--- src/rtl/sdc_conv_pkg.sv ---
// sdc_conv_pkg: shared state encoding, layer defaults and window-count helper for conv window control
package sdc_conv_pkg;

   typedef enum logic [1:0] {IDLE, FILL, RUN, DONE} state_t;

   localparam int IMG_W_DEF = 28;
   localparam int IMG_H_DEF = 28;
   localparam int K_DEF     = 3;

   function automatic int win_count(input int w, input int h, input int k, input int s);
      return ((w - k) / s + 1) * ((h - k) / s + 1);
   endfunction

endpackage

--- src/rtl/wrap_counter.sv ---
// wrap_counter: modulo-MAX counter with clear priority; wrap pulses on the enabled step out of MAX-1
module wrap_counter #(
   parameter int MAX = 2,
   localparam int W = MAX > 1 ? $clog2(MAX) : 1
) (
   input  logic         clk,
   input  logic         reset,
   input  logic         clear,
   input  logic         en,
   output logic [W-1:0] count,
   output logic         wrap
);

   logic at_max;

   assign at_max = count == W'(MAX - 1);
   assign wrap   = en && at_max;

   always_ff @(posedge clk) begin
      if (reset || clear) count <= '0;
      else if (en) count <= at_max ? '0 : count + W'(1);
   end

endmodule

--- src/rtl/conv_window_ctrl.sv ---
// conv_window_ctrl: sequences KxK line-buffer shifting and flags stride-aligned valid windows
module conv_window_ctrl
   import sdc_conv_pkg::*;
#(
   parameter int IMG_W  = IMG_W_DEF,
   parameter int IMG_H  = IMG_H_DEF,
   parameter int K      = K_DEF,
   parameter int STRIDE = 1,
   parameter int CW     = $clog2(IMG_W),
   parameter int RW     = $clog2(IMG_H)
) (
   input  logic          clk,
   input  logic          reset,
   input  logic          start,
   input  logic          in_valid,
   output logic          in_ready,
   input  logic          out_ready,
   output logic          shift_en,
   output logic          win_valid,
   output logic [CW-1:0] out_col,
   output logic [RW-1:0] out_row,
   output logic          frame_done,
   output logic          busy
);

   localparam int SW = STRIDE > 1 ? $clog2(STRIDE) : 1;

   state_t        state;
   logic          clear, col_wrap, last_pix, col_in, row_in, emit_row, win;
   logic          unused_cph_wrap, unused_rph_wrap;
   logic [CW-1:0] col, ocnt;
   logic [RW-1:0] row, orow;
   logic [SW-1:0] cph, rph;

   assign in_ready = (state == FILL || state == RUN) && out_ready;
   assign shift_en = in_valid && in_ready;
   assign busy     = state != IDLE;
   assign clear    = state == IDLE && start;
   assign col_in   = col >= CW'(K - 1);
   assign row_in   = row >= RW'(K - 1);
   assign emit_row = row_in && rph == '0;
   assign win      = shift_en && col_in && emit_row && cph == '0;

   wrap_counter #(.MAX(IMG_W)) u_col (
      .clk(clk), .reset(reset), .clear(clear), .en(shift_en), .count(col), .wrap(col_wrap)
   );

   // row wraps only on the final pixel, which doubles as the end-of-frame event
   wrap_counter #(.MAX(IMG_H)) u_row (
      .clk(clk), .reset(reset), .clear(clear), .en(col_wrap), .count(row), .wrap(last_pix)
   );

   // stride phases stay at 0 until the window origin is reached, so no divider is needed
   wrap_counter #(.MAX(STRIDE)) u_cph (
      .clk(clk), .reset(reset), .clear(clear || col_wrap), .en(shift_en && col_in),
      .count(cph), .wrap(unused_cph_wrap)
   );

   wrap_counter #(.MAX(STRIDE)) u_rph (
      .clk(clk), .reset(reset), .clear(clear), .en(col_wrap && row_in),
      .count(rph), .wrap(unused_rph_wrap)
   );

   always_ff @(posedge clk) begin
      if (reset) begin
         state      <= IDLE;
         win_valid  <= 1'b0;
         out_col    <= '0;
         out_row    <= '0;
         frame_done <= 1'b0;
         ocnt       <= '0;
         orow       <= '0;
      end else begin
         win_valid  <= win;
         frame_done <= 1'b0;
         if (win) begin
            out_col <= ocnt;
            out_row <= orow;
         end
         ocnt <= (clear || col_wrap) ? '0 : win ? ocnt + CW'(1) : ocnt;
         orow <= clear ? '0 : (col_wrap && emit_row) ? orow + RW'(1) : orow;
         case (state)
            IDLE: if (start) state <= FILL;
            FILL: begin
               if (last_pix) begin
                  state      <= DONE;
                  frame_done <= 1'b1;
               end else if (shift_en && col == CW'(K - 1) && row == RW'(K - 1)) state <= RUN;
            end
            RUN: begin
               if (last_pix) begin
                  state      <= DONE;
                  frame_done <= 1'b1;
               end
            end
            default: state <= IDLE;
         endcase
      end
   end

endmodule

--- config.mk ---
export PLATFORM = asap7
export DESIGN_NAME = conv_window_ctrl
export DESIGN_NICKNAME = d
export VERILOG_FILES = /design/src/rtl/sdc_conv_pkg.sv /design/src/rtl/wrap_counter.sv /design/src/rtl/conv_window_ctrl.sv
export SDC_FILE = /design/constraint.sdc
export NUM_CORES = 1
export LEC_CHECK = 0
export ABC_AREA = 1
export BUFFER_PORTS_ARGS = -buffer_cell BUFx2_ASAP7_75t_R
export CELL_PAD_IN_SITES_DETAIL_PLACEMENT = 1
export CELL_PAD_IN_SITES_GLOBAL_PLACEMENT = 1
export CORE_AREA = 1 1 8.5 10.2
export CORNER = TC
export CTS_CLUSTER_SIZE = 30
export DETAILED_ROUTE_END_ITERATION = 10
export DIE_AREA = 0 0 9.5 11.2
export PLACE_DENSITY = 0.8
export SLEW_MARGIN = 25
export SYNTH_ARGS = -nofsm -noshare
export SYNTH_HDL_FRONTEND = slang
export SYNTH_SLANG_ARGS = --single-unit
--- constraint.sdc ---
# times in ps, capacitances in fF
create_clock -name clk -period 260 [get_ports clk]
set_clock_uncertainty 15 [all_clocks]
set_input_delay 13 -clock clk [delete_from_list [all_inputs] [get_ports clk]]
set_output_delay 13 -clock clk [all_outputs]
set_load 5 [all_outputs]
== Yosys cells after proc, flatten, opt, wreduce, memory -nomap -nowiden ==
Cells that the tools add are included.
Operators by class
  add/sub/neg operators: 6
  eq/ne operators: 9
  mux-type cells: 10
  reduce and logical (&&, ||, !) cells: 24
  bitwise operators: 3
  order comparisons: 2
Operators with widths (count)
  5-bit by 1-bit adder with 5-bit output, second input constant: 4
  1-bit logical AND: 13
  5-bit by 2-bit == test with 1-bit output, second input constant: 2
  5-bit == test, second input constant: 2
  5-bit by 2-bit greater-or-equal comparator with 1-bit output, second input constant: 2
  5-bit 2-to-1 mux: 2
  2-bit 2-to-1 mux: 4
  2-bit OR reduction: 4
  2-bit one-hot mux with 3 select lines: 1
  1-bit logical OR: 4
  2-bit != test, second input constant: 2
  1-bit 2-to-1 mux: 3
  3-bit by 2-bit != test with 1-bit output, second input constant: 1
  1-bit inverter: 3
  3-bit AND reduction: 1
  1-bit adder, second input constant: 2
  2-bit by 1-bit == test with 1-bit output, second input constant: 1
  2-bit == test, second input constant: 1
  2-bit logical NOT: 1
  2-bit nonzero test: 1
Storage, ports and cells
  flip-flop bits (word level): 36
  output and inout bits: 15
  logic and storage cells: 65

== Depth between registers and ports, before layout ==
Gate-level depths: netlist of run 1.
  depth in word-level cells: 9
  mapped depth: 8

== By module ==
From an unflattened synthesis of run 1, not the netlist that was laid out.
Second synthesis, totals
  cells, all modules: 247
  area total of the unflattened synthesis: 30.589 um^2
By module, submodules not included
  conv_window_ctrl: times used 1, cells an instance 167, seq. area each 6.998 um^2, area each 20.004 um^2
  wrap_counter (u_col ...): times used 2, cells an instance 37, seq. area each 1.458 um^2, area each 5.103 um^2
  wrap_counter (u_cph ...): times used 2, cells an instance 3, seq. area each 0.000 um^2, area each 0.190 um^2

== Worst setup path before layout of run 1 ==
No wires, ideal clock.
  path kind: flip-flop to flip-flop
  start point: register state[0]
  end point: register ocnt[1]
  arrival: 268.6 ps
  slack: -42.2 ps
  cell stages (with the launch flop): 9
  path buffers: 1
  library setup time: 18.6 ps
  cell sequence: DFFHQNx1 -> XOR2x2 -> NAND3x2 -> INVx8 -> NAND2x2 -> INVx4 -> BUFx12f -> NOR2x1 -> OA21x2
On the way
  word-level cells in the longest chain between the ends: 7
RTL lines
  from (decl): RTL line conv_window_ctrl.sv:28  | state_t state;
  from (signal assigned): RTL line conv_window_ctrl.sv:66  | state <= IDLE;
  from (signal assigned): RTL line conv_window_ctrl.sv:83  | IDLE: if (start) state <= FILL;
  from (signal assigned): RTL line conv_window_ctrl.sv:86  | state <= DONE;
  2-bit by 1-bit == test with 1-bit output or 2-bit == test (tied branches): RTL line conv_window_ctrl.sv:35  | assign in_ready = (state == FILL || state == RUN) && out_ready;
  1-bit logical OR (*): RTL line conv_window_ctrl.sv:35
  1-bit logical AND (*): RTL line conv_window_ctrl.sv:35
  1-bit logical AND (*): RTL line conv_window_ctrl.sv:36  | assign shift_en = in_valid && in_ready;
  via shift_en: RTL line conv_window_ctrl.sv:18  | output logic shift_en,
  1-bit logical AND, on equally long branches: RTL line wrap_counter.sv:17, conv_window_ctrl.sv:42
  1-bit logical OR or 1-bit logical AND (tied branches): RTL line conv_window_ctrl.sv:80, conv_window_ctrl.sv:42
  2-bit OR reduction (no line) or 1-bit logical AND (tied branches)
  to (signal assigned): RTL line conv_window_ctrl.sv:80  | ocnt <= (clear || col_wrap) ? '0 : win ? ocnt + CW'(1) : ocnt;
  to (decl): RTL line conv_window_ctrl.sv:31  | logic [CW-1:0] col, ocnt;
Mark *: on every way through the listed nets, which the timed path passes. The rest lies on a longest branch.
A chain may end at the register's enable or synchronous reset.

== Worst setup path in the final report of run 1 ==
  start point: register state[0]
  end point: register u_row.count[2]
On the way
  word-level cells in the longest chain between the ends: 5
RTL lines
  2-bit by 1-bit == test with 1-bit output or 2-bit == test (tied branches): RTL line conv_window_ctrl.sv:35
  1-bit logical OR: RTL line conv_window_ctrl.sv:35
  1-bit logical AND: RTL line conv_window_ctrl.sv:35
  1-bit logical AND: RTL line conv_window_ctrl.sv:36
  1-bit logical AND: RTL line wrap_counter.sv:17  | assign wrap = en && at_max;
  to (signal assigned): RTL line wrap_counter.sv:21  | else if (en) count <= at_max ? '0 : count + W'(1);
  to (decl): RTL line wrap_counter.sv:10  | output logic [W-1:0] count,
Several ways; a longest one is shown, not always the timed one.

==> key figures, run 1 <==
Yosys
  – Yosys reg bits: 34
  – Post-synthesis sequential area ratio: 36.1%
  – Mapped Cells: ~220
  – Avg Inst Size Synth: between 0.1 and 0.15 um^2
  – Top post-synthesis cells by area: DFFHQNx1 (36%), NOR2x1 (8.9%), AOI21x1 (6.8%)
  – Synth cell types: 31
  – Area share of the largest cell type after synthesis: between 30 and 40%
  – Net count after synthesis: 223
  – Synth area leader: DFFHQNx1
  – Syn Std Cell Area: 27.5 um^2
  – Warnings, synthesis: 1

Placed design
  – Final GP Congestion: 0.497
  – Post-DP HPWL: between 400 and 500 um
  – Area post-placement: ~33 um^2
  – IO Port Bufs: 19
  – Cells after DPL: 330

Critical path
  – Crit path top cell by count: NAND2x1
  – Worst R2R Start: state[0]$_SDFFE_PP0P_
  – WP depth: 7
  – Crit-path max cell delay: 61 ps
  – Crit Path Class: flip-flop to flip-flop
  – CP Cell Sequence: XOR2x2 -> NAND3x2 -> NOR2x2 -> NAND2x1 -> NAND2x1 -> NOR2x1 -> AND2x2
  – CP Max Fanout: 7
  – FF-to-FF path depth: 7
  – Worst Path Arrival: 287 ps
  – Type of origin of the critical path: flip-flop
  – Crit path buffers/inverters: 0
  – Top Family by Delay on Critical Path: simple AND/OR/NAND/NOR gates
  – FF-to-FF End: u_row.count[2]$_SDFFE_PP0P_
  – Worst Path Required: between 200 and 300 ps
  – Reg2Reg Setup Slack: -2 ps
  – Worst Setup End Kind: flip-flop
  – Crit-path slowest cell: DFFHQNx1

STA
  – Worst slew pin tran: around 54 ps
  – Fmax: ~3.8 GHz
  – Relative slew slack: a little over 80%
  – Final worst setup slack: -2.32 ps
  – Max Slew Vio Count: 0
  – Hold Vio Cnt, Final: 0
  – Period utilisation layout: 101%
  – Setup violations, final: 6
  – RSZ-0062 raised after global routing: true
  – Final hold slack: between 1.5 and 2 ps
  – Tmin final: between 200 and 300 ps

Final layout
  – Fin nets: 289
  – Most frequent cells in the layout: BUFx3 (35), DFFHQNx1 (34), INVx1 (32), BUFx2 (29), NOR2x1 (26)
  – Commonest non-fill, non-tap cell in the layout: BUFx3
  – Area of the multi-input gates: 15.4 um^2
  – P&R area growth vs syn: 29.6%
  – N_diodes: 0
  – Layout cell share with drive strength beyond 1: between 30% and 40%
  – Design area: approximately 36 um^2
  – Layout fillers: between 400 and 500
  – Register Area: a little under 10 um^2
  – Fin util: a little over half
  – Layout Cells excl Fill: 350

Floorplanning
  – Core Area: between 60 and 70 um^2
  – Die H: about 11 um
  – Starting Density: roughly two fifths
  – Die width: 9.50 um
  – Row cnt: 33
  – # IOs: 20
  – Full die area: about 110 um^2

Detailed routing
  – Drt total wl: 532 um
  – Vias/cell: around 5.4
  – Drt first pass iters: 3
  – Avg WL per Cell: approximately 1.5 um
  – Routed Antenna Nets: 0
  – Starting DRT DRC Count: 21
  – DR vias: about 1900
  – DRC: 0

Clock tree
  – CTS H-tree depth: 2
  – Root buffer cell: BUFx2
  – Clk sinks: 34
  – CTS tree: built
  – Clk slew on worst S/H paths: roughly 32 ps
  – CTS Buffer Depth: 2
  – Worst skew pair latency: a little over 50 ps
  – Num CTS Buffers: 5

Power
  – Power per cell area: around 12000 nW/um^2
  – Max VDD drop: between 2000 and 3000 uV
  – Total power: about 0.42 mW
  – Leak: between 30 and 40 nW

GRT
  – Total grt overflow: 0
  – Number of global-route vias before repair: 1934
  – First-pass GRT wire length: ~900 um
  – GR Util All Layers: between 6 and 7%
  – Largest net degree at the start of global routing: 13

Min path
  – WHS Endpoint: out_col[2]$_SDFFE_PP0P_
  – Hold path cells: 4
  – Min-delay src: reset
  – Worst min path class: input port to flip-flop

Outcome
  – Status: finished, violations left
  – Failing checks: negative setup slack

Job
  – Number of max-cap violations: 0
[sequential cells by signal, summed over array words and instances (netlist names)]
register,flops
state,2
win_valid,1
orow,5
out_col,5
u_row.count,5
u_col.count,5
out_row,5
ocnt,5
frame_done,1
[worst max-delay path by stage]
stage | start | to | slack [ps]
floorplan | state[0]$_SDFFE_PP0P_ | ocnt[1]$_SDFFE_PP0P_ | -38
global placement | state[1]$_SDFFE_PP0P_ | ocnt[0]$_SDFFE_PP0P_ | 3
detailed placement | state[0]$_SDFFE_PP0P_ | ocnt[2]$_SDFFE_PP0P_ | -2
CTS | state[0]$_SDFFE_PP0P_ | u_row.count[2]$_SDFFE_PP0P_ | -5
global route | state[0]$_SDFFE_PP0P_ | u_row.count[0]$_SDFFE_PP0P_ | -10
finish | state[0]$_SDFFE_PP0P_ | u_row.count[2]$_SDFFE_PP0P_ | -2
[synthesized netlist by cell type]
library cell,count
AND4x2,1
NAND3x1,4
XNOR2x2,1
INVx8,1
OA21x2,9
BUFx12f,1
NOR2x2,1
AOI221x1,2
OR2x4,1
OA211x2,1
NAND2x2,1
AND2x4,1
OAI21x1,5
AOI21x1,16
AND3x1,17
NAND2x1,20
AND3x2,1
AOI211x1,1
INVx1,34
BUFx3,1
NOR3x1,2
NOR2x1,28
BUFx6f,1
OR3x1,2
XOR2x2,9
BUFx2,2
AND2x2,4
INVx4,1
DFFHQNx1,34
NAND3x2,1
AO21x1,15
[repair_timing]
item                       CTS  global route
resized for setup            8             2
setup endpoints to repair   11            22
hold endpoints to repair    15             0
setup buffers                1             5
hold buffers                 7             0
pin swaps                    3             8
[metrics by stage]
stage          setup slack, ps  setup TNS, ps
2_1_floorplan            -37.9           -769
3_3_place_gp              3.14              0
3_5_place_dp             -2.24          -5.46
4_1_cts                  -4.85          -17.4
5_1_grt                  -9.70          -58.0
6_report                 -2.32          -8.25
[logic make-up (layout without fill, tap and decap cells)]
logic type | count (synthesis) | in the layout | share of synthesized area [%]
and+or+nand+nor | 84 | 84 | 30.0
AOI/OAI and AO/OA | 49 | 49 | 19.6
buffers and inverters | 41 | 107 | 8.59
DFF | 34 | 34 | 36.1
xor gates and xnor gates | 10 | 10 | 5.83
[layout make-up]
class                   instances  share of cell area (%)
clock buffers                   7                    2.17
inverters                      36                    4.91
multi-input cells             143                    43.2
flip-flops and latches         34                    27.8
well taps                      66                    5.40
repair buffers                 64                    16.5
[per-layer routing]
| layer | global-route usage (%) | vias up | wire length, um |
|---|---|---|---|
| M1 | - | 826 | - |
| M3 | 14.7 | 40 | 287 |
| M6 | 0 | 0 | 0 |
| M7 | 0 | - | 0 |
| M2 | 13.5 | 1023 | 209 |
| M4 | 2.03 | 10 | 26 |
| M5 | 1.68 | 0 | 8 |
[worst reg2reg max path, stage delays in order, from the launching register on]
cell      delay (ps)
DFFHQNx1          61
XOR2x2            38
NAND3x2           30
NOR2x2            30
NAND2x1           30
NAND2x1           14
NOR2x1            12
AND2x2            20
[power by group]
group          switching, mW  internal (mW)
clock                 0.0515         0.0517
sequential           0.00313          0.162
combinational         0.0881         0.0648
total                  0.143          0.279
Note: power is estimated with default switching activity, not from simulation.
==> run 2, diff against run 1 <==
- CELL_PAD_IN_SITES_DETAIL_PLACEMENT: 1 -> 0
- CELL_PAD_IN_SITES_GLOBAL_PLACEMENT: 1 -> 2
- CORE_AREA: 1 1 8.5 10.2 -> 1 1 9.2 11.1
- DIE_AREA: 0 0 9.5 11.2 -> 0 0 10.2 12.1
- GPL_ROUTABILITY_DRIVEN: not set -> 0
==> key figures, run 2 (synthesis gave the netlist of run 1 again) <==
Power
  – Total power: 0.416 mW (-1.3%)
  – Leak: 38.3 nW (+2.6%)
  – Power per cell area: 11400 nW/um^2 (-3.4%)
  – Max VDD drop: 2650 uV (-6.7%)

Placed design
  – IO Port Bufs: 19 (unchanged)
  – Area post-placement: 33.7 um^2 (+1.4%)
  – Post-DP HPWL: 382 um (-8.8%)
  – DP Worst Slack: -2.12 ps (+0.122 ps)
  – Cells after DPL: 340 (+3.0%)

Floorplanning
  – Die H: 12.1 um (+8.0%)
  – Full die area: 123 um^2 (+16%)
  – Row cnt: 37 (+12%)
  – Starting Density: 33.8% (-7.7 points)
  – # IOs: 20 (unchanged)
  – Core Area: 81.5 um^2 (+23%)
  – Die width: 10.2 um (+7.4%)

Critical path
  – Type of origin of the critical path: flip-flop
  – Crit Path Class: flip-flop to primary output
  – Worst Path Required: 232 ps (-53 ps)
  – Reg2Reg Setup Slack: 1 ps (+4 ps)
  – CP Max Fanout: 3 (-4)
  – Worst Path Arrival: 231 ps (-56 ps)
  – Worst Setup End Kind: primary output

GRT
  – Number of global-route vias before repair: 1922 (-0.62%)
  – GR Util All Layers: 5.31% (-1.3 points)
  – Total grt overflow: 0 (unchanged)
  – Largest net degree at the start of global routing: 13 (unchanged)
  – First-pass GRT wire length: 848 um (-4.1%)

STA
  – Final worst setup slack: 1.25 ps (+3.57 ps)
  – Tmin final: 259 ps (-3.57 ps)
  – Setup violations, final: 0 (-6)
  – Final hold slack: 12.0 ps (+10.2 ps)
  – Relative slew slack: 83.5% (+0.44 points)
  – Max Slew Vio Count: 0 (unchanged)
  – Worst slew pin tran: 52.7 ps (-1.42 ps)
  – Hold Vio Cnt, Final: 0 (unchanged)
  – Setup TNS: 0 ps (+8.25 ps)
  – RSZ-0062 raised after global routing: true
  – Period utilisation layout: 99.5% (-1.4 points)
  – Fmax: 3.86 GHz (+1.4%)

Detailed routing
  – Drt first pass iters: 3 (unchanged)
  – Avg WL per Cell: 1.33 um (-13%)
  – Starting DRT DRC Count: 28 (+33%)
  – Routed Antenna Nets: 0 (unchanged)
  – Drt total wl: 481 um (-9.6%)
  – DR vias: 1876 (-1.2%)
  – DRC: 0 (unchanged)
  – Vias/cell: 5.18 (-4.5%)

Final layout
  – Fin nets: 292 (+1.0%)
  – P&R area growth vs syn: 32.4%
  – Design area: 36.4 um^2 (+2.2%)
  – N_diodes: 0 (unchanged)
  – Fin util: 44.7% (-9.0 points)
  – Layout cell share with drive strength beyond 1: 38.9% (+0.51 points)
  – Layout fillers: 442 (-4.7%)
  – Most frequent cells in the layout: INVx1 (34), DFFHQNx1 (34), BUFx3 (33), BUFx2 (32), NOR2x1 (26)
  – Layout Cells excl Fill: 362 (+3.4%)

Clock tree
  – Root buffer cell: BUFx2
  – Clk sinks: 34 (unchanged)
  – Clk slew on worst S/H paths: 34 ps (+2 ps)
  – CTS Buffer Depth: 2 (unchanged)
  – CTS tree: built
  – Worst skew pair latency: 52 ps (about the same)
  – CTS H-tree depth: 2 (unchanged)
  – Num CTS Buffers: 5 (unchanged)

Min path
  – Worst min path class: input port to flip-flop

Job
  – Number of max-cap violations: 0 (unchanged)

Outcome
  – Status: complete, no violations
## run 2: cell types whose count changed in the layout (fill, tap and decap cells not counted), sizes merged
cell | before | now
BUF | 71 | 75
## run 2: power by group
part	internal [mW]	switching (mW)	leakage (nW)
clock	0.0463	0.0519	0.853
combinational	0.0663	0.0860	30.0
sequential	0.162	0.00304	7.45
## run 2: path summary, 6_finish.rpt
path,start,end,cells after the start
max,state[1]$_SDFFE_PP0P_,shift_en,5
min,reset,orow[0]$_SDFFE_PP0P_,5
max reg2reg,state[1]$_SDFFE_PP0P_,ocnt[2]$_SDFFE_PP0P_,7
min reg2reg,ocnt[4]$_SDFFE_PP0P_,out_col[4]$_SDFFE_PP0P_,1
## run 2: what timing repair did
action | in CTS | in global routing
endpoints found under the hold margin | 17 | 0
hold buffers | 9 | 0
pin swaps | 3 | 14
setup buffers | 1 | 4
endpoints found under the setup margin | 5 | 20
gates resized for setup | 10 | 5
## run 2: routing by layer
layer | wire (um) | track usage [%] | part of all wire [%]
M2 | 200 | 12.3 | 42
M3 | 239 | 10.6 | 50
M4 | 33 | 1.80 | 6.9
M5 | 8 | 1.27 | 1.7
M6 | 0 | 0 | 0
M7 | 0 | 0 | 0
## run 2: final cells by class
class,instances,area [um^2],area share [%]
Clock buffer,8,0.758,2.08
Inverter,36,1.72,4.72
Multi-Input combinational cell,143,15.6,42.8
Sequential cell,34,9.91,27.2
Tap cell,74,2.16,5.92
Timing Repair Buffer,67,6.30,17.3
## run 2: worst max-delay path, cell delays in order (launching register included)
cell and delay (ps):
DFFHQNx1 61, XOR2x2 37, NAND3x2 30, INVx8 12, BUFx12f 19, BUFx12f 17
==> run 3, diff against run 2 <==
- ABC_AREA: 1 -> not set
- CORE_AREA: 1 1 9.2 11.1 -> 1 1 8.4 10
- DIE_AREA: 0 0 10.2 12.1 -> 0 0 9.4 11
- PLACE_DENSITY: 0.8 -> 0.82
- clock period: 260 -> 297 ps (I/O delays scaled with it)
==> key figures, run 3 <==
STA
  – Max Slew Vio Count: 0 (unchanged)
  – Period utilisation layout: 97.8%
  – Setup TNS: 0 ps (unchanged)
  – Hold Vio Cnt, Final: 0 (unchanged)
  – Final hold slack: 7.05 ps (-4.96 ps)
  – Setup violations, final: 0 (unchanged)
  – Tmin final: a little under 300 ps
  – Worst slew pin tran: 71.7 ps (+19.0 ps)
  – Fmax: ~3.4 GHz
  – Final worst setup slack: 6.62 ps (+5.37 ps)
  – RSZ-0062 raised after global routing: true
  – Relative slew slack: 77.6% (-6.0 points)

Placed design
  – DP Worst Slack: 5.56 ps (+7.68 ps)
  – IO Port Bufs: 19 (unchanged)
  – Cells after DPL: 274 (-19%)
  – Post-DP HPWL: 317 um (-17%)
  – Area post-placement: 27.7 um^2 (-18%)

Final layout
  – Fin nets: 225 (-23%)
  – P&R area growth vs syn: 21.6%
  – Layout fillers: 343 (-22%)
  – Layout Cells excl Fill: 287 (-21%)
  – Layout cell share with drive strength beyond 1: 39.8% (+0.93 points)
  – N_diodes: 0 (unchanged)
  – Design area: 28.9 um^2 (-21%)
  – Most frequent cells in the layout: DFFHQNx1 (34), INVx1 (29), BUFx2 (28), BUFx3 (18), NAND2x1 (17)
  – Commonest non-fill, non-tap cell in the layout: DFFHQNx1
  – Fin util: 44.1% (-0.59 points)

Critical path
  – Crit Path Class: flip-flop to flip-flop
  – Worst R2R Start: state[0]$_SDFFE_PP0P_
  – Crit path buffers/inverters: 0 (-3)
  – Top Family by Delay on Critical Path: simple AND/OR/NAND/NOR gates
  – Worst Path Required: 323 ps (+91 ps)
  – Setup crit end: orow[2]$_SDFFE_PP0P_
  – WP depth: 5 (unchanged)
  – Worst Setup End Kind: flip-flop
  – Type of origin of the critical path: flip-flop
  – Crit-path max cell delay: 64 ps (+3 ps)
  – CP Cell Sequence: XNOR2x1 -> OR4x2 -> OR5x1 -> XNOR2x2 -> AND2x2
  – Worst Path Arrival: 316 ps (+85 ps)
  – CP Max Fanout: 8 (+5)
  – FF-to-FF End: orow[2]$_SDFFE_PP0P_
  – FF-to-FF path depth: 5 (-2)
  – Reg2Reg Setup Slack: 7 ps (+5 ps)
  – Crit-path slowest cell: DFFHQNx1
  – Crit. Startpoint: state[0]$_SDFFE_PP0P_

Min path
  – Worst min path class: input port to flip-flop

Yosys
  – Fraction of registers with async set/reset: 0% (unchanged)
  – Commonest cells post-synth: DFFHQNx1 (34), INVx1 (29), NAND2x1 (17)
  – Mapped Cells: 180 (-17%)
  – Net count after synthesis: 185 (-17%)
  – Ys flop type: DFFHQNx1
  – Syn Std Cell Area: 23.7 um^2 (-14%)
  – Post-synthesis sequential area ratio: 41.8% (+5.7 points)
  – Area share of the largest cell type after synthesis: 41.8% (+5.7 points)
  – Avg Inst Size Synth: 0.132 um^2 (+4.5%)
  – Synth cell types: 29 (-6.5%)
  – Top post-synthesis cells by area: DFFHQNx1 (42%), NAND2x1 (6.3%), OA211x2 (5.4%)
  – Most instantiated library cell after synthesis: DFFHQNx1
  – Yosys reg bits: 34 (unchanged)
  – Warnings, synthesis: 1 (unchanged)
  – Synth area leader: DFFHQNx1

Detailed routing
  – Drt first pass iters: 3 (unchanged)
  – DR vias: 1575 (-16%)
  – Routed Antenna Nets: 0 (unchanged)
  – Drt total wl: 414 um (-14%)
  – Vias/cell: 5.49 (+5.9%)
  – DRC: 0 (unchanged)
  – Starting DRT DRC Count: 45 (+61%)
  – Avg WL per Cell: 1.44 um (+8.6%)

Floorplanning
  – Core Area: 65.4 um^2 (-20%)
  – # IOs: 20 (unchanged)
  – Die width: 9.40 um (-7.8%)
  – Full die area: 103 um^2 (-16%)
  – Row cnt: 33 (-11%)
  – Starting Density: 36.3% (+2.5 points)
  – Die H: 11 um (-9.1%)

Clock tree
  – Root buffer cell: BUFx2
  – CTS Buffer Depth: 2 (unchanged)
  – Num CTS Buffers: 5 (unchanged)
  – CTS tree: built
  – Worst skew pair latency: 52 ps (about the same)
  – Clk sinks: 34 (unchanged)
  – CTS H-tree depth: 2 (unchanged)
  – Clk slew on worst S/H paths: 33 ps (about the same)

Job
  – Number of max-cap violations: 0 (unchanged)

Outcome
  – Status: complete, no violations

GRT
  – Number of global-route vias before repair: 1633 (-15%)
  – Total grt overflow: 0 (unchanged)
  – First-pass GRT wire length: 695 um (-18%)
  – Largest net degree at the start of global routing: 14 (+1)
  – GR Util All Layers: 5.32% (about the same)

Power
  – Max VDD drop: 1750 uV (-34%)
  – Power per cell area: 8220 nW/um^2 (-28%)
  – Total power: 0.237 mW (-43%)
  – Leak: 28.2 nW (-27%)
## run 3: how the worst min path moves through the flow
| stage | from | endpoint | slack (ps) | cells past startpoint |
|---|---|---|---|---|
| 2_1_floorplan | reset | out_col[0]$_SDFFE_PP0P_ | -3 | 1 |
| 3_3_place_gp | reset | out_col[0]$_SDFFE_PP0P_ | 24 | 2 |
| 3_5_place_dp | reset | out_col[0]$_SDFFE_PP0P_ | 24 | 2 |
| 4_1_cts | start | state[0]$_SDFFE_PP0P_ | 6 | 4 |
| 5_1_grt | start | state[0]$_SDFFE_PP0P_ | 6 | 4 |
| 6_report | start | state[0]$_SDFFE_PP0P_ | 7 | 4 |
## run 3: report_power, final
group | total (mW) | switching [mW] | leakage [nW] | internal (mW)
registers | 0.135 | 0.000441 | 7.44 | 0.135
logic | 0.0164 | 0.00905 | 19.9 | 0.00731
clock network | 0.0856 | 0.0450 | 0.853 | 0.0405
## run 3: metal layers
metal	vias to the layer above	wire length (um)	track usage (%)
M6	0	0	0
M4	14	24	2.07
M5	0	11	1.87
M2	841	162	10.3
M1	677	-	-
M7	-	0	0
M3	43	216	11.5
## run 3: area by class of cell
cell class	count	area, um^2	share of cell area (%)
Sequential cell	34	9.91	34.3
Tap cell	66	1.92	6.67
Clock buffer	8	0.758	2.63
Inverter	29	1.27	4.39
Multi-Input combinational cell	110	11.8	41.0
Timing Repair Buffer	40	3.18	11.0
## run 3: tightest hold or removal path, stage by stage
cell and delay (ps):
BUFx2 15, AND3x1 19, AO21x1 20, OA31x2 23
## run 3: cells by family after synthesis
kind of cell	synth area share, %
flops	41.8
buf+inv	8.42
compound gates	12.5
xor+xnor	6.20
simple gates	31.1
## run 3: what timing repair did
action	in CTS	in global routing
setup endpoints to repair	1	2
pin swaps	0	1
resized for setup	0	1
hold buffers	4	0
setup buffers	1	0
hold endpoints to repair	5	0
